<file path="config.mk">
export PLATFORM = asap7
export DESIGN_NAME = alu_cmd_issuer_flat
export DESIGN_NICKNAME = d
export VERILOG_FILES = /design/src/rtl/alu_cmd_issuer_if.sv /design/src/rtl/alu_cmd_issuer.sv /design/src/flat_wrapper.sv
export SDC_FILE = /design/constraint.sdc
export NUM_CORES = 1
export LEC_CHECK = 0
export ABC_AREA = 1
export ABC_CLOCK_PERIOD_IN_PS = 460
export BUFFER_PORTS_ARGS = -buffer_cell BUFx2_ASAP7_75t_R
export CAP_MARGIN = 20
export CELL_PAD_IN_SITES_DETAIL_PLACEMENT = 0
export CELL_PAD_IN_SITES_GLOBAL_PLACEMENT = 2
export CORE_MARGIN = 1
export CORE_UTILIZATION = 39
export CORNER = TC
export DETAILED_ROUTE_END_ITERATION = 12
export GPL_ROUTABILITY_DRIVEN = 0
export PLACE_DENSITY = 0.92
export SYNTH_ARGS = -nofsm -noshare
export SYNTH_HDL_FRONTEND = slang
export SYNTH_SLANG_ARGS = --single-unit
</file>
<file path="constraint.sdc">
# times in ps, capacitances in fF
create_clock -name clk -period 460 [get_ports clk]
set_clock_uncertainty 5 [all_clocks]
set_input_delay 92 -clock clk [delete_from_list [all_inputs] [get_ports clk]]
set_output_delay 92 -clock clk [all_outputs]
set_load 1 [all_outputs]
</file>
<file path="src/rtl/alu_cmd_issuer_if.sv">
// Host command/response and ALU drive bundle for alu_cmd_issuer.
// master = the issuer; slave = the host plus the ALU it drives.
interface alu_cmd_if #(
    parameter int DEPTH = 4,
    parameter int TAG_W = 2
);
    logic                     cmd_valid;
    logic                     cmd_ready;
    logic [2:0]               cmd_op;
    logic [3:0]               cmd_a;
    logic [3:0]               cmd_b;
    logic [TAG_W-1:0]         cmd_tag;
    logic                     cmd_chain;
    logic [2:0]               alu_op;
    logic [3:0]               alu_a;
    logic [3:0]               alu_b;
    logic [3:0]               alu_result;
    logic                     rsp_valid;
    logic                     rsp_ready;
    logic [3:0]               rsp_data;
    logic [TAG_W-1:0]         rsp_tag;
    logic                     rsp_err;
    logic [$clog2(DEPTH):0]   fifo_level;
    logic                     busy;

    modport master (
        input  cmd_valid, cmd_op, cmd_a, cmd_b, cmd_tag, cmd_chain, alu_result, rsp_ready,
        output cmd_ready, alu_op, alu_a, alu_b, rsp_valid, rsp_data, rsp_tag, rsp_err,
               fifo_level, busy
    );

    modport slave (
        output cmd_valid, cmd_op, cmd_a, cmd_b, cmd_tag, cmd_chain, alu_result, rsp_ready,
        input  cmd_ready, alu_op, alu_a, alu_b, rsp_valid, rsp_data, rsp_tag, rsp_err,
               fifo_level, busy
    );
endinterface

</file>
<file path="src/rtl/alu_cmd_issuer.sv">
// FIFO-buffered ALU command issuer: pop -> ISSUE -> WAIT(ALU_LAT) -> RESP, 4 cycles/legal cmd.
// Response held until rsp_ready; cmd_ready = !full. Macro ALU_CHAIN_EN feeds last result into alu_a.
module alu_cmd_issuer #(
    parameter int DEPTH   = 4,
    parameter int TAG_W   = 2,
    parameter int ALU_LAT = 1
) (
    input logic       clk,
    input logic       rst,
    alu_cmd_if.master bus
);
    localparam int AW = $clog2(DEPTH);
    localparam int CW = (ALU_LAT > 1) ? $clog2(ALU_LAT) : 1;

    typedef struct packed {
        logic [2:0]       op;
        logic [3:0]       a;
        logic [3:0]       b;
        logic [TAG_W-1:0] tag;
        logic             chain;
    } cmd_t;

    typedef enum logic [1:0] {IDLE, ISSUE, WAIT, RESP} state_t;

    cmd_t             mem_q [DEPTH];
    cmd_t             cmd_in;
    cmd_t             head;
    logic [AW:0]      wr_ptr_q;
    logic [AW:0]      rd_ptr_q;
    logic [AW:0]      level;
    logic             full;
    logic             empty;
    logic             push;
    logic             pop;
    logic             capture;
    logic [3:0]       op_a;

    state_t           state_q;
    logic [CW-1:0]    cnt_q;
    logic [2:0]       alu_op_q;
    logic [3:0]       alu_a_q;
    logic [3:0]       alu_b_q;
    logic [3:0]       rsp_data_q;
    logic [TAG_W-1:0] rsp_tag_q;
    logic             rsp_err_q;

    assign cmd_in  = '{op: bus.cmd_op, a: bus.cmd_a, b: bus.cmd_b,
                       tag: bus.cmd_tag, chain: bus.cmd_chain};
    assign head    = mem_q[rd_ptr_q[AW-1:0]];
    assign level   = wr_ptr_q - rd_ptr_q;
    assign full    = (level == (AW+1)'(DEPTH));
    assign empty   = (level == '0);
    assign push    = bus.cmd_valid && !full;
    assign pop     = (state_q == IDLE) && !empty;
    assign capture = (state_q == WAIT) && (cnt_q == '0);

`ifdef ALU_CHAIN_EN
    logic [3:0] chain_q;

    always_ff @(posedge clk) begin
        if (rst)          chain_q <= '0;
        else if (capture) chain_q <= bus.alu_result;
    end

    assign op_a = head.chain ? chain_q : head.a;
`else
    logic unused_chain;

    assign unused_chain = head.chain;
    assign op_a         = head.a;
`endif

    // Pointers carry one extra bit so full and empty are distinguishable.
    always_ff @(posedge clk) begin
        if (rst) begin
            wr_ptr_q <= '0;
            rd_ptr_q <= '0;
        end else begin
            if (push) wr_ptr_q <= wr_ptr_q + 1'b1;
            if (pop)  rd_ptr_q <= rd_ptr_q + 1'b1;
        end
    end

    always_ff @(posedge clk) begin
        if (push) mem_q[wr_ptr_q[AW-1:0]] <= cmd_in;
    end

    always_ff @(posedge clk) begin
        if (rst) begin
            state_q    <= IDLE;
            cnt_q      <= '0;
            alu_op_q   <= '0;
            alu_a_q    <= '0;
            alu_b_q    <= '0;
            rsp_data_q <= '0;
            rsp_tag_q  <= '0;
            rsp_err_q  <= 1'b0;
        end else begin
            case (state_q)
                IDLE: if (pop) begin
                    rsp_tag_q <= head.tag;
                    if (head.op <= 3'd4) begin
                        alu_op_q <= head.op;
                        alu_a_q  <= op_a;
                        alu_b_q  <= head.b;
                        state_q  <= ISSUE;
                    end else begin
                        // Illegal op never reaches the ALU; answer directly.
                        rsp_data_q <= '0;
                        rsp_err_q  <= 1'b1;
                        state_q    <= RESP;
                    end
                end
                ISSUE: begin
                    cnt_q   <= CW'(ALU_LAT - 1);
                    state_q <= WAIT;
                end
                WAIT: begin
                    if (capture) begin
                        rsp_data_q <= bus.alu_result;
                        rsp_err_q  <= 1'b0;
                        state_q    <= RESP;
                    end else begin
                        cnt_q <= cnt_q - 1'b1;
                    end
                end
                RESP: if (bus.rsp_ready) state_q <= IDLE;
                default: state_q <= IDLE;
            endcase
        end
    end

    assign bus.cmd_ready  = !full;
    assign bus.alu_op     = alu_op_q;
    assign bus.alu_a      = alu_a_q;
    assign bus.alu_b      = alu_b_q;
    assign bus.rsp_valid  = (state_q == RESP);
    assign bus.rsp_data   = rsp_data_q;
    assign bus.rsp_tag    = rsp_tag_q;
    assign bus.rsp_err    = rsp_err_q;
    assign bus.fifo_level = level;
    assign bus.busy       = (state_q != IDLE);
endmodule
</file>
<file path="src/flat_wrapper.sv">
// flat-port wrapper written by rule: the top's interface ports become plain ports
module alu_cmd_issuer_flat 
#(
    parameter int DEPTH   = 4,
    parameter int TAG_W   = 2,
    parameter int ALU_LAT = 1
)
  (clk, rst, bus_cmd_valid, bus_cmd_op, bus_cmd_a, bus_cmd_b, bus_cmd_tag, bus_cmd_chain, bus_alu_result, bus_rsp_ready, bus_cmd_ready, bus_alu_op, bus_alu_a, bus_alu_b, bus_rsp_valid, bus_rsp_data, bus_rsp_tag, bus_rsp_err, bus_fifo_level, bus_busy);
  alu_cmd_if #(.DEPTH(DEPTH), .TAG_W(TAG_W)) bus_i ();
  input logic clk;
  input logic rst;
  input wire logic [$bits(bus_i.cmd_valid)-1:0] bus_cmd_valid;
  input wire logic [$bits(bus_i.cmd_op)-1:0] bus_cmd_op;
  input wire logic [$bits(bus_i.cmd_a)-1:0] bus_cmd_a;
  input wire logic [$bits(bus_i.cmd_b)-1:0] bus_cmd_b;
  input wire logic [$bits(bus_i.cmd_tag)-1:0] bus_cmd_tag;
  input wire logic [$bits(bus_i.cmd_chain)-1:0] bus_cmd_chain;
  input wire logic [$bits(bus_i.alu_result)-1:0] bus_alu_result;
  input wire logic [$bits(bus_i.rsp_ready)-1:0] bus_rsp_ready;
  output wire logic [$bits(bus_i.cmd_ready)-1:0] bus_cmd_ready;
  output wire logic [$bits(bus_i.alu_op)-1:0] bus_alu_op;
  output wire logic [$bits(bus_i.alu_a)-1:0] bus_alu_a;
  output wire logic [$bits(bus_i.alu_b)-1:0] bus_alu_b;
  output wire logic [$bits(bus_i.rsp_valid)-1:0] bus_rsp_valid;
  output wire logic [$bits(bus_i.rsp_data)-1:0] bus_rsp_data;
  output wire logic [$bits(bus_i.rsp_tag)-1:0] bus_rsp_tag;
  output wire logic [$bits(bus_i.rsp_err)-1:0] bus_rsp_err;
  output wire logic [$bits(bus_i.fifo_level)-1:0] bus_fifo_level;
  output wire logic [$bits(bus_i.busy)-1:0] bus_busy;
  assign bus_i.cmd_valid = bus_cmd_valid;
  assign bus_i.cmd_op = bus_cmd_op;
  assign bus_i.cmd_a = bus_cmd_a;
  assign bus_i.cmd_b = bus_cmd_b;
  assign bus_i.cmd_tag = bus_cmd_tag;
  assign bus_i.cmd_chain = bus_cmd_chain;
  assign bus_i.alu_result = bus_alu_result;
  assign bus_i.rsp_ready = bus_rsp_ready;
  assign bus_cmd_ready = bus_i.cmd_ready;
  assign bus_alu_op = bus_i.alu_op;
  assign bus_alu_a = bus_i.alu_a;
  assign bus_alu_b = bus_i.alu_b;
  assign bus_rsp_valid = bus_i.rsp_valid;
  assign bus_rsp_data = bus_i.rsp_data;
  assign bus_rsp_tag = bus_i.rsp_tag;
  assign bus_rsp_err = bus_i.rsp_err;
  assign bus_fifo_level = bus_i.fifo_level;
  assign bus_busy = bus_i.busy;
  alu_cmd_issuer #(.DEPTH(DEPTH), .TAG_W(TAG_W), .ALU_LAT(ALU_LAT)) u_core (.clk(clk), .rst(rst), .bus(bus_i));
endmodule
</file>
==> metrics.txt, run 1 <==
# TYPE chip_impl_metric gauge
chip_impl_info{name="status",value="completed"} 1
chip_impl_metric{name="setup_violations",unit=""} 0
chip_impl_metric{name="cp_slowest_stage_delay",unit="ps"} 66
chip_impl_metric{name="slew_headroom",unit="%"} 43.45
chip_impl_metric{name="reg2reg_setup_slack",unit="ps"} 37
chip_impl_metric{name="path_clk_slew",unit="ps"} 26
chip_impl_metric{name="worst-r2r-cell-count",unit=""} 11
chip_impl_metric{name="antenna_cells",unit=""} 0
chip_impl_metric{name="critical_path.max_fanout",unit=""} 17
chip_impl_metric{name="cts_setup_buffers",unit=""} 0
chip_impl_metric{name="maxCapViolCount",unit=""} 0
chip_impl_metric{name="grt_remaining_overflow",unit=""} 0
chip_impl_metric{name="hold_viol",unit=""} 0
chip_impl_metric{name="setup_total_neg_slack",unit="ps"} 0
chip_impl_metric{name="cp.arrival",unit="ps"} 470
chip_impl_info{name="crit_path_top_delay_cell",value="DFFHQNx1"} 1
chip_impl_metric{name="synth-async-reset-ratio",unit="%"} 0
chip_impl_metric{name="vdd.ir_drop.worst",unit="mV"} 4.412
chip_impl_metric{name="synth.distinct_cells",unit=""} 29
chip_impl_metric{name="clock_tree.htree_level_count",unit=""} 3
chip_impl_info{name="yosys-top-cells-count",value="DFFHQNx1, NAND2x1, INVx1"} 1
chip_impl_metric{name="detailedPlacementHpwl",unit="microns"} 765.2
chip_impl_metric{name="grt_start_max_net_pins",unit=""} 27
chip_impl_metric{name="grt_pass1_wl",unit="microns"} 1753
chip_impl_metric{name="routedWlPerCell",unit="microns"} 1.780
chip_impl_metric{name="clkSinkCount",unit=""} 81
chip_impl_metric{name="worst-path-buf-inv",unit=""} 1
chip_impl_metric{name="clock.fmax",unit="MHz"} 2365
chip_impl_info{name="synth.most_common_cell",value="DFFHQNx1"} 1
chip_impl_metric{name="filler_cell_count",unit=""} 766
chip_impl_metric{name="grt_use_total",unit="%"} 6.649
chip_impl_metric{name="post_synthesis_cells",unit=""} 475
chip_impl_info{name="cts_tree",value="built"} 1
chip_impl_metric{name="syn_avg_cell_area",unit="sq um"} 0.1249
chip_impl_info{name="crit_path_cell_trace",value="INVx1 > NAND2x1 > FAx1 > XOR2x1 > XOR2x2 > NAND2x2 > NAND2x2 > NOR2x2 > NAND2x2 > NAND2x1 > NAND2x1"} 1
chip_impl_metric{name="die_area",unit="sq um"} 205.4
chip_impl_info{name="yosys-top-cells-area",value="DFFHQNx1, NAND2x1, NOR2x1"} 1
chip_impl_info{name="synth_top_flop_cell",value="DFFHQNx1"} 1
chip_impl_metric{name="number_of_global_route_vias_before_repair",unit=""} 3645
chip_impl_metric{name="critical_path_depth",unit=""} 11
chip_impl_metric{name="report.final.slew_viol_count",unit=""} 0
chip_impl_info{name="clock_tree.root_cell",value="BUFx4"} 1
chip_impl_metric{name="power.density_cell_area",unit="mW/mm^2"} 17190
chip_impl_metric{name="floorplan.die.height",unit="microns"} 14.33
chip_impl_metric{name="static-leakage-power",unit="uW"} 0.05023
chip_impl_info{name="path_class",value="register to register"} 1
chip_impl_metric{name="rows",unit=""} 45
chip_impl_metric{name="worst_hold_slack",unit="ps"} 43.21
chip_impl_metric{name="initial_core_util",unit="%"} 39.82
chip_impl_metric{name="syn-cell-area",unit="sq um"} 59.31
chip_impl_metric{name="yosysWarnings",unit=""} 1
chip_impl_metric{name="cts-resized-gates",unit=""} 0
chip_impl_info{name="synth_largest_area_cell",value="DFFHQNx1"} 1
chip_impl_info{name="critical_path.top_delay_family",value="simple AND/OR/NAND/NOR gates"} 1
chip_impl_metric{name="synthesis.nets",unit=""} 498
chip_impl_metric{name="final_nets",unit=""} 534
chip_impl_metric{name="io_buffers",unit=""} 44
chip_impl_metric{name="x_dimension_of_the_die",unit="microns"} 14.33
chip_impl_metric{name="worst-endpoint-required",unit="ps"} 507
chip_impl_metric{name="clock_latency_at_the_later_pin_of_the_worst_skew_pair",unit="ps"} 64
chip_impl_metric{name="hold_buffers",unit=""} 0
chip_impl_info{name="worst_setup_path_start_kind",value="register"} 1
chip_impl_info{name="hold_path.class",value="input pin to register"} 1
chip_impl_metric{name="netlist.area_leader.share",unit="%"} 39.82
chip_impl_metric{name="synth_sequential_area_ratio",unit="%"} 39.82
chip_impl_metric{name="drc",unit=""} 0
chip_impl_metric{name="firstDrtPassIters",unit=""} 4
chip_impl_metric{name="min_path_cells",unit=""} 2
chip_impl_info{name="timing.critical_path.to_type",value="register"} 1
chip_impl_metric{name="final_layout_size_suffix_gt1_share",unit="%"} 20.97
chip_impl_metric{name="ant_nets",unit=""} 0
chip_impl_metric{name="final_worst_path_cycle_share",unit="%"} 91.91
chip_impl_metric{name="final_core_utilization",unit="%"} 43.85
chip_impl_metric{name="ys_ff_latch",unit=""} 81
chip_impl_metric{name="cts-buffers-inserted",unit=""} 9
chip_impl_metric{name="area_growth",unit="%"} 10.10
chip_impl_metric{name="worstMarginPinSlew",unit="ps"} 180.9
chip_impl_metric{name="cts.path.max_buffers",unit=""} 2
chip_impl_metric{name="drt_iter0_drc",unit=""} 85
chip_impl_info{name="grt_setup_unrepaired",value="false"} 1
chip_impl_metric{name="core_region_area",unit="sq um"} 148.9
chip_impl_metric{name="drt-total-wl",unit="microns"} 1077
chip_impl_metric{name="pin_count",unit=""} 46
chip_impl_metric{name="num_vias",unit=""} 3873
chip_impl_metric{name="via_per_inst",unit=""} 6.402
chip_impl_metric{name="period_minus_slack",unit="ps"} 422.8
[flip-flops by register name, indices dropped and copies added, names as in the netlist, 2 cells and up, named ones only]
| signal | flops |
|---|---|
| u_core.rd_ptr_q | 3 |
| u_core.state_q | 2 |
| u_core.wr_ptr_q | 3 |
| u_core.bus.alu_op | 3 |
| u_core.bus.alu_a | 4 |
| u_core.mem_q | 52 |
| u_core.bus.rsp_data | 4 |
| u_core.bus.rsp_tag | 2 |
| u_core.bus.alu_b | 4 |
[layout make-up]
class | count | area [sq um] | area share, %
clock inverters | 4 | 0.2916 | 0.4465
repair buffers | 55 | 4.287 | 6.564
multi-input cells | 303 | 30.33 | 46.44
inverters | 61 | 2.683 | 4.108
clock buffers | 11 | 1.473 | 2.255
flip-flops and latches | 81 | 23.62 | 36.17
well taps | 90 | 2.624 | 4.019
[path summary, 6_finish.rpt]
| kind | start | to |
|---|---|---|
| setup / recovery | u_core.rd_ptr_q[0] | u_core.mem_q[0][10] |
| setup reg to reg | u_core.rd_ptr_q[0] | u_core.mem_q[0][10] |
| hold / removal | bus_cmd_b[0] | u_core.mem_q[1][3] |
| hold reg to reg | u_core.bus.alu_b[1] | u_core.bus.alu_b[1] |
[logic make-up after synthesis]
logic type	count (synthesis)	share of synthesized area, %
compound gates	122	21.56
xor+xnor	5	1.377
fa+ha+maj	1	0.3441
buf+inv	91	9.046
flops	81	39.82
simple gates	175	27.85
[layout by cell type, fill, tap and decap left out, types with 2 or more instances in the layout]
master	n
AOI21x1	21
NOR2x1	52
OAI21x1	23
BUFx3	9
AO21x2	2
OA21x2	15
AND3x1	7
NOR2x2	4
BUFx2	44
NAND2x1	70
AO32x1	10
OAI22x1	3
INVx3	4
OR3x1	4
BUFx6f	2
AND2x2	2
AO21x1	46
DFFHQNx1	81
BUFx4	9
XOR2x2	3
NAND2x2	9
OR4x1	26
INVx1	60
[through the flow]
step                      setup slack, ps  area, sq um  cells  total power, uW
after floorplan                     28.23        59.31    475            931.3
after global placement              43.77        63.54    590            991.2
after detailed placement            39.18        63.54    590            997.0
after CTS                           38.69        65.30    605             1129
after global routing                19.10        65.30    605             1169
final                               37.21        65.30    605             1123
[power breakdown]
part / total, uW / switching, uW / internal, uW / leakage, uW
Combinational: 544 / 309 / 235 / 0.0296
Sequential: 441 / 65.5 / 375 / 0.0184
Clock: 138 / 73.4 / 64.3 / 0.00223
[metal layers]
metal	GRT usage, %	up-vias	routed length, microns
M1	-	1615	-
M2	15.63	2073	473
M3	12.32	147	495
M4	1.884	38	72
M5	2.757	0	36
M6	0	0	0
M7	0	-	0
Note: power is estimated with default switching activity, not from simulation.
==> run 2, diff against run 1 <==
--- a/config.mk
+++ b/config.mk
@@ -9,8 +9,9 @@
 export ABC_CLOCK_PERIOD_IN_PS = 460
 export BUFFER_PORTS_ARGS = -buffer_cell BUFx2_ASAP7_75t_R
 export CAP_MARGIN = 20
-export CELL_PAD_IN_SITES_DETAIL_PLACEMENT = 0
+export CELL_PAD_IN_SITES_DETAIL_PLACEMENT = 1
 export CELL_PAD_IN_SITES_GLOBAL_PLACEMENT = 2
+export CORE_ASPECT_RATIO = 1.1
 export CORE_MARGIN = 1
 export CORE_UTILIZATION = 39
 export CORNER = TC
==> run 2 against run 1 <==
Global-route usage increased by 0.24 points; die area barely moved; routed wire length up 1.9%; register-to-register slack worse by 7 ps; worst hold slack got worse by 1.3 ps; clock power about the same; maximum frequency down 1.6%.
==> metrics.txt, run 2 (synthesized netlist as in run 1, its figures left out) <==
# TYPE chip_impl_metric gauge
chip_impl_metric{name="cts.path.max_buffers",unit=""} 2
chip_impl_info{name="worst_setup_path_start_kind",value="register"} 1
chip_impl_metric{name="placement.cell_area",unit="sq um"} 63.45
chip_impl_metric{name="ant_nets",unit=""} 0
chip_impl_metric{name="worst-endpoint-required",unit="ps"} 506
chip_impl_metric{name="cp.arrival",unit="ps"} 476
chip_impl_metric{name="setup_total_neg_slack",unit="ps"} 0
chip_impl_info{name="crit_path_top_delay_cell",value="DFFHQNx1"} 1
chip_impl_metric{name="via_per_inst",unit=""} 6.403
chip_impl_metric{name="final_worst_path_cycle_share",unit="%"} 93.45
chip_impl_metric{name="rows",unit=""} 47
chip_impl_metric{name="filler_cell_count",unit=""} 981
chip_impl_metric{name="grt_remaining_overflow",unit=""} 0
chip_impl_metric{name="num_vias",unit=""} 3893
chip_impl_metric{name="floorplan.die.height",unit="microns"} 14.93
chip_impl_metric{name="cts_setup_buffers",unit=""} 0
chip_impl_metric{name="core_region_area",unit="sq um"} 148.7
chip_impl_info{name="mostFrequentLayoutCells",value="DFFHQNx1, NAND2x1, INVx1"} 1
chip_impl_metric{name="setup_violations",unit=""} 0
chip_impl_metric{name="grt_start_max_net_pins",unit=""} 29
chip_impl_metric{name="cts-resized-gates",unit=""} 0
chip_impl_metric{name="area_growth",unit="%"} 10.03
chip_impl_metric{name="io_buffers",unit=""} 44
chip_impl_metric{name="period_minus_slack",unit="ps"} 429.9
chip_impl_metric{name="drt_iter0_drc",unit=""} 77
chip_impl_metric{name="path_clk_slew",unit="ps"} 27
chip_impl_metric{name="firstDrtPassIters",unit=""} 3
chip_impl_metric{name="wl_m3",unit="microns"} 589
chip_impl_metric{name="multiInputGateArea",unit="sq um"} 30.33
chip_impl_metric{name="initial_core_util",unit="%"} 39.89
chip_impl_info{name="hold_path.class",value="input pin to register"} 1
chip_impl_metric{name="hold_viol",unit=""} 0
chip_impl_info{name="timing.critical_path.to_type",value="register"} 1
chip_impl_metric{name="largest_reg_flops",unit=""} 52
chip_impl_metric{name="clock_latency_at_the_later_pin_of_the_worst_skew_pair",unit="ps"} 65
chip_impl_metric{name="ff_latch_area",unit="sq um"} 23.62
chip_impl_metric{name="final_nets",unit=""} 533
chip_impl_metric{name="hold_buffers",unit=""} 0
chip_impl_metric{name="critical_path.max_fanout",unit=""} 17
chip_impl_metric{name="maxCapViolCount",unit=""} 0
chip_impl_metric{name="number_of_global_route_vias_before_repair",unit=""} 3899
chip_impl_metric{name="clock.fmax",unit="MHz"} 2326
chip_impl_metric{name="vdd.ir_drop.worst",unit="mV"} 3.184
chip_impl_metric{name="clock_tree.htree_level_count",unit=""} 3
chip_impl_metric{name="wl_m2",unit="microns"} 423
chip_impl_metric{name="clkSinkCount",unit=""} 81
chip_impl_info{name="top_signal_layer_used",value="M5"} 1
chip_impl_info{name="grt_setup_unrepaired",value="false"} 1
chip_impl_metric{name="cp_slowest_stage_delay",unit="ps"} 65
chip_impl_metric{name="slew_headroom",unit="%"} 38.06
chip_impl_info{name="critical_path.top_delay_family",value="simple AND/OR/NAND/NOR gates"} 1
chip_impl_metric{name="power.density_cell_area",unit="mW/mm^2"} 17220
chip_impl_metric{name="detailedPlacementHpwl",unit="microns"} 780.8
chip_impl_metric{name="routedWlPerCell",unit="microns"} 1.806
chip_impl_metric{name="worstMarginPinSlew",unit="ps"} 198.2
chip_impl_metric{name="layout.cells.non_filler",unit=""} 608
chip_impl_info{name="clock_tree.root_cell",value="BUFx4"} 1
chip_impl_metric{name="die_area",unit="sq um"} 205.5
chip_impl_metric{name="drc",unit=""} 0
chip_impl_metric{name="cts-buffers-inserted",unit=""} 9
chip_impl_metric{name="drt-total-wl",unit="microns"} 1098
chip_impl_metric{name="finalPower",unit="uW"} 1123
chip_impl_metric{name="worst-path-buf-inv",unit=""} 1
chip_impl_metric{name="grt_use_total",unit="%"} 6.891
chip_impl_metric{name="place_inst",unit=""} 593
chip_impl_metric{name="design_area",unit="sq um"} 65.26
chip_impl_metric{name="x_dimension_of_the_die",unit="microns"} 13.76
chip_impl_metric{name="grt_pass1_wl",unit="microns"} 1831
chip_impl_metric{name="static-leakage-power",unit="uW"} 0.04978
chip_impl_metric{name="pin_count",unit=""} 46
chip_impl_info{name="crit_path_cell_trace",value="INVx1 > NAND2x1 > FAx1 > XOR2x1 > XOR2x2 > NAND2x2 > NAND2x2 > NOR2x2 > NAND2x2 > NAND2x1 > NAND2x1"} 1
chip_impl_info{name="path_class",value="register to register"} 1
chip_impl_info{name="status",value="completed"} 1
chip_impl_info{name="mostFrequentLayoutCell",value="DFFHQNx1"} 1
chip_impl_metric{name="antenna_cells",unit=""} 0
chip_impl_info{name="cts_tree",value="built"} 1
chip_impl_metric{name="m4RoutedLength",unit="microns"} 48
chip_impl_metric{name="final_layout_size_suffix_gt1_share",unit="%"} 20.82
chip_impl_metric{name="report.final.slew_viol_count",unit=""} 0
chip_impl_metric{name="final_core_utilization",unit="%"} 43.89
-- run 2: cell types whose count changed in the layout (fill, tap and decap cells not counted) --
cell | previous run | this run
BUFx6f | 2 | 0
INVx3 | 4 | 2
BUFx2 | 44 | 45
BUFx3 | 9 | 10
INVx6 | 0 | 1
-- run 2: layer usage --
layer  track usage [%]  vias to the layer above
M3               14.81                      112
M6                   0                        0
M4               1.911                       44
M1                   -                     1613
M7                   0                        -
M5               2.308                        0
M2               14.31                     2124
-- run 2: cell type report --
class                   count  area share (%)
well taps                  94           4.200
flip-flops and latches     81           36.19
clock inverters             3          0.4021
repair buffers             54           6.256
clock buffers              12           2.368
inverters                  61           4.111
multi-input cells         303           46.47
-- run 2: path summary, 6_finish.rpt --
| path | slack (ps) | to | cells past startpoint | from |
|---|---|---|---|---|
| max | 30 | u_core.mem_q[0][5] | 11 | u_core.rd_ptr_q[0] |
| min | 42 | u_core.mem_q[1][9] | 2 | bus_cmd_a[2] |
| max reg2reg | 30 | u_core.mem_q[0][5] | 11 | u_core.rd_ptr_q[0] |
| min reg2reg | 48 | u_core.bus.alu_a[2] | 1 | u_core.bus.alu_a[2] |
-- run 2: where the power goes --
group | switching [uW] | total [uW] | leakage, uW | internal (uW)
Clock | 74.2 | 140 | 0.00230 | 66.2
Combinational | 307 | 542 | 0.0290 | 234
Sequential | 65.7 | 441 | 0.0184 | 375
Total | 447 | 1120 | 0.0498 | 676
-- run 2: stage by stage --
step	hold slack, ps	setup slack [ps]
finish	41.88	30.13
detailed placement	48.27	31.57
global route	37.49	11.15
global placement	47.70	40.02
CTS	41.03	31.74
floorplan	46.39	28.23
==> run 3, diff against run 2 <==
--- a/config.mk
+++ b/config.mk
@@ -5,7 +5,6 @@
 export SDC_FILE = /design/constraint.sdc
 export NUM_CORES = 1
 export LEC_CHECK = 0
-export ABC_AREA = 1
 export ABC_CLOCK_PERIOD_IN_PS = 460
 export BUFFER_PORTS_ARGS = -buffer_cell BUFx2_ASAP7_75t_R
 export CAP_MARGIN = 20
@@ -13,11 +12,11 @@
 export CELL_PAD_IN_SITES_GLOBAL_PLACEMENT = 2
 export CORE_ASPECT_RATIO = 1.1
 export CORE_MARGIN = 1
-export CORE_UTILIZATION = 39
+export CORE_UTILIZATION = 25
 export CORNER = TC
 export DETAILED_ROUTE_END_ITERATION = 12
 export GPL_ROUTABILITY_DRIVEN = 0
-export PLACE_DENSITY = 0.92
+export PLACE_DENSITY = 0.67
 export SYNTH_ARGS = -nofsm -noshare
 export SYNTH_HDL_FRONTEND = slang
 export SYNTH_SLANG_ARGS = --single-unit
==> run 3 against run 2 <==
Register-to-register slack better by 61 ps; critical endpoint is now bus_cmd_ready; combinational power is 8.9% lower; critical path depth is 5 lower; clock power is 34% higher; flip-flop and latch count stayed put; critical path type is now register to output pin; routed wire length is 6.6% lower; final area is 3.4% lower; highest routed layer unchanged; non-clock buffer count is 2 lower.
==> metrics.txt, run 3 <==
# TYPE chip_impl_metric gauge
chip_impl_info{name="status",value="completed"} 1
chip_impl_metric{name="firstDrtPassIters",unit=""} 3
chip_impl_info{name="timing.critical_path.to_type",value="output pin"} 1
chip_impl_metric{name="clock.fmax",unit="MHz"} 2412
chip_impl_metric{name="drt_iter0_drc",unit=""} 46
chip_impl_metric{name="report.final.slew_viol_count",unit=""} 0
chip_impl_metric{name="synth_fa_ha_area_share",unit="%"} 0.3636
chip_impl_info{name="cts_tree",value="built"} 1
chip_impl_metric{name="clkSinkCount",unit=""} 81
chip_impl_metric{name="io_buffers",unit=""} 44
chip_impl_metric{name="ys_ff_latch",unit=""} 81
chip_impl_metric{name="static-leakage-power",unit="uW"} 0.05050
chip_impl_metric{name="hold_buffers",unit=""} 0
chip_impl_metric{name="die_area",unit="sq um"} 288.5
chip_impl_metric{name="filler_cell_count",unit=""} 1161
chip_impl_metric{name="cts-buffers-inserted",unit=""} 9
chip_impl_metric{name="synth-compound-area-share",unit="%"} 28.03
chip_impl_info{name="critical_path.top_delay_family",value="flip-flops"} 1
chip_impl_metric{name="area_growth",unit="%"} 12.36
chip_impl_metric{name="p_sw",unit="uW"} 382.9
chip_impl_metric{name="cts.path.max_buffers",unit=""} 2
chip_impl_info{name="crit_path_cell_trace",value="NAND2x1 > FAx1 > BUFx3 > AND2x4 > NAND2x1 > BUFx2"} 1
chip_impl_metric{name="rows",unit=""} 57
chip_impl_info{name="worstHoldStart",value="bus_rsp_ready"} 1
chip_impl_metric{name="floorplan.die.height",unit="microns"} 17.72
chip_impl_metric{name="setup_violations",unit=""} 0
chip_impl_metric{name="synth_sequential_area_ratio",unit="%"} 42.08
chip_impl_metric{name="core_region_area",unit="sq um"} 219.4
chip_impl_metric{name="clockPowerShare",unit="%"} 16.7
chip_impl_metric{name="grt_pass1_wl",unit="microns"} 1671
chip_impl_metric{name="final_nets",unit=""} 476
chip_impl_info{name="crit_path_top_delay_cell",value="DFFHQNx1"} 1
chip_impl_metric{name="comb_power_share",unit="%"} 43.8
chip_impl_metric{name="place_inst",unit=""} 555
chip_impl_metric{name="netlist.area_leader.share",unit="%"} 42.08
chip_impl_metric{name="grt_use_total",unit="%"} 4.529
chip_impl_metric{name="cp.arrival",unit="ps"} 318
chip_impl_metric{name="share_seq_of_total_power",unit="%"} 39.5
chip_impl_info{name="synth_top_flop_cell",value="DFFHQNx1"} 1
chip_impl_metric{name="setup_total_neg_slack",unit="ps"} 0
chip_impl_metric{name="clock_latency_at_the_later_pin_of_the_worst_skew_pair",unit="ps"} 65
chip_impl_info{name="worst_setup_path_start_kind",value="register"} 1
chip_impl_metric{name="syn-cell-area",unit="sq um"} 56.13
chip_impl_metric{name="num_vias",unit=""} 3430
chip_impl_metric{name="maxCapViolCount",unit=""} 0
chip_impl_metric{name="ant_nets",unit=""} 0
chip_impl_metric{name="power.density_cell_area",unit="mW/mm^2"} 17880
chip_impl_metric{name="synth.distinct_cells",unit=""} 28
chip_impl_metric{name="syn_avg_cell_area",unit="sq um"} 0.1337
chip_impl_metric{name="reg2reg_setup_slack",unit="ps"} 91
chip_impl_metric{name="initial_core_util",unit="%"} 25.58
chip_impl_metric{name="worst-path-buf-inv",unit=""} 2
chip_impl_metric{name="routedWlPerCell",unit="microns"} 1.792
chip_impl_info{name="clock_tree.root_cell",value="BUFx4"} 1
chip_impl_metric{name="period_minus_slack",unit="ps"} 414.6
chip_impl_metric{name="layout.cells.non_filler",unit=""} 572
chip_impl_metric{name="worst-endpoint-required",unit="ps"} 363
chip_impl_metric{name="grt_remaining_overflow",unit=""} 0
chip_impl_metric{name="via_per_inst",unit=""} 5.997
chip_impl_metric{name="switching_share",unit="%"} 33.95
chip_impl_metric{name="largest_reg_flops",unit=""} 52
chip_impl_info{name="yosys-top-cells-area",value="DFFHQNx1, NAND2x1, OA21x2"} 1
chip_impl_metric{name="path_clk_slew",unit="ps"} 25
chip_impl_info{name="timing.rr.start",value="u_core.wr_ptr_q[0]"} 1
chip_impl_metric{name="final_worst_path_cycle_share",unit="%"} 90.13
chip_impl_metric{name="min_path_cells",unit=""} 3
chip_impl_info{name="hold_path.class",value="input pin to register"} 1
chip_impl_metric{name="critical_path.max_fanout",unit=""} 8
chip_impl_info{name="synth_largest_area_cell",value="DFFHQNx1"} 1
chip_impl_metric{name="final_layout_size_suffix_gt1_share",unit="%"} 37.12
chip_impl_metric{name="synth_xor_xnor_area_share",unit="%"} 2.026
chip_impl_info{name="worstHoldEndpoint",value="u_core.state_q[1]"} 1
chip_impl_metric{name="hold_viol",unit=""} 0
chip_impl_metric{name="antenna_cells",unit=""} 0
chip_impl_metric{name="synth_simple_gate_area_share",unit="%"} 18.05
chip_impl_metric{name="detailedPlacementHpwl",unit="microns"} 733.1
chip_impl_metric{name="drc",unit=""} 0
chip_impl_metric{name="internal_power_consumption",unit="uW"} 745.0
chip_impl_info{name="synth.most_common_cell",value="DFFHQNx1"} 1
chip_impl_metric{name="worstMarginPinSlew",unit="ps"} 132.5
chip_impl_info{name="cp_common_cell",value="NAND2x1"} 1
chip_impl_metric{name="cp_slowest_stage_delay",unit="ps"} 85
chip_impl_metric{name="worst-r2r-cell-count",unit=""} 8
chip_impl_metric{name="slew_headroom",unit="%"} 58.60
chip_impl_metric{name="vdd.ir_drop.worst",unit="mV"} 3.559
chip_impl_metric{name="yosysWarnings",unit=""} 1
chip_impl_metric{name="synth-async-reset-ratio",unit="%"} 0
chip_impl_info{name="grt_setup_unrepaired",value="false"} 1
chip_impl_metric{name="synthesis.nets",unit=""} 443
chip_impl_info{name="critical_register_to_register_path_endpoint",value="u_core.mem_q[3][3]"} 1
chip_impl_info{name="dominant_combinational_cell_family_by_area_after_synthesis",value="compound AO/OA/AOI/OAI gates"} 1
chip_impl_info{name="path_class",value="register to output pin"} 1
chip_impl_metric{name="x_dimension_of_the_die",unit="microns"} 16.29
chip_impl_metric{name="drt-total-wl",unit="microns"} 1025
chip_impl_info{name="yosys-top-cells-count",value="DFFHQNx1, NAND2x1, OA21x2"} 1
chip_impl_metric{name="post_synthesis_cells",unit=""} 420
chip_impl_metric{name="clock_tree.htree_level_count",unit=""} 3
chip_impl_metric{name="number_of_global_route_vias_before_repair",unit=""} 3396
chip_impl_info{name="mostFrequentLayoutCells",value="NAND2x1, DFFHQNx1, OA21x2"} 1
chip_impl_metric{name="pin_count",unit=""} 46
chip_impl_metric{name="grt_start_max_net_pins",unit=""} 27
[run 3: cell count changes in the layout (fill, tap and decap cells not counted), moves of 20 or more]
| cell | previous run | this run |
|---|---|---|
| OA211x2 | 1 | 22 |
| NOR2x1 | 52 | 14 |
| OAI21x1 | 23 | 2 |
| AO21x1 | 46 | 21 |
| AOI21x1 | 21 | 1 |
| OR4x1 | 26 | 1 |
| OA21x2 | 15 | 59 |
[run 3: area by class of cell]
type / count / area, sq um / area share [%]
clock buffers: 16 / 2.639 / 4.184
inverters: 54 / 2.362 / 3.745
multi-input cells: 255 / 27.21 / 43.13
flip-flops and latches: 81 / 23.63 / 37.47
well taps: 114 / 3.324 / 5.270
repair buffers: 52 / 3.907 / 6.195
[run 3: logic make-up after synthesis]
| family | Yosys count |
|---|---|
| fa+ha+maj | 1 |
| compound gates | 132 |
| simple gates | 115 |
| xor+xnor | 7 |
| flops | 81 |
| buf+inv | 84 |
[run 3: worst max-delay path by stage]
stage,start,to,cells after the start
floorplan,u_core.wr_ptr_q[1],u_core.mem_q[0][11],8
global placement,u_core.wr_ptr_q[0],u_core.mem_q[3][5],7
detailed placement,u_core.wr_ptr_q[0],u_core.mem_q[3][3],7
CTS,u_core.wr_ptr_q[0],bus_cmd_ready,5
global route,u_core.wr_ptr_q[0],bus_cmd_ready,6
finish,u_core.wr_ptr_q[0],bus_cmd_ready,6
[run 3: power groups by stage]
stage               Combinational [uW]  Sequential (uW)  Clock (uW)
global route                       525              453         196
global placement                   491              456           0
floorplan                          455              444           0
CTS                                497              447         191
finish                             494              446         188
detailed placement                 496              457           0
[run 3: tightest hold or removal path: cells and delay by family]
family,cells,cell delay [ps]
buf+inv,1,15
simple gates,2,25
[run 3: per-layer routing]
layer | track usage, % | share of wire (%) | wire length, microns
M7 | 0 | 0 | 0
M6 | 0 | 0 | 0
M5 | 2.277 | 4.0 | 41
M4 | 1.589 | 6.0 | 62
M3 | 8.654 | 46 | 475
M2 | 9.710 | 43 | 444
[run 3: timing repair]
action,4_1_cts,5_1_grt
resized for setup,0,0
endpoints found under the setup margin,0,1
setup buffers,0,1
[run 3: through the flow]
stage / util (%) / instance area, sq um / hold slack [ps] / setup slack [ps] / total power (uW)
2_1_floorplan: - / 56.13 / 51.59 / 113.6 / 899.1
3_3_place_gp: 27.51 / 60.35 / 53.60 / 62.94 / 946.8
3_5_place_dp: 27.51 / 60.35 / 54.22 / 61.75 / 952.8
4_1_cts: 28.71 / 62.99 / 43.33 / 11.01 / 1135
5_1_grt: 28.75 / 63.07 / 41.89 / 29.13 / 1174
6_report: 28.75 / 63.07 / 46.14 / 45.40 / 1128
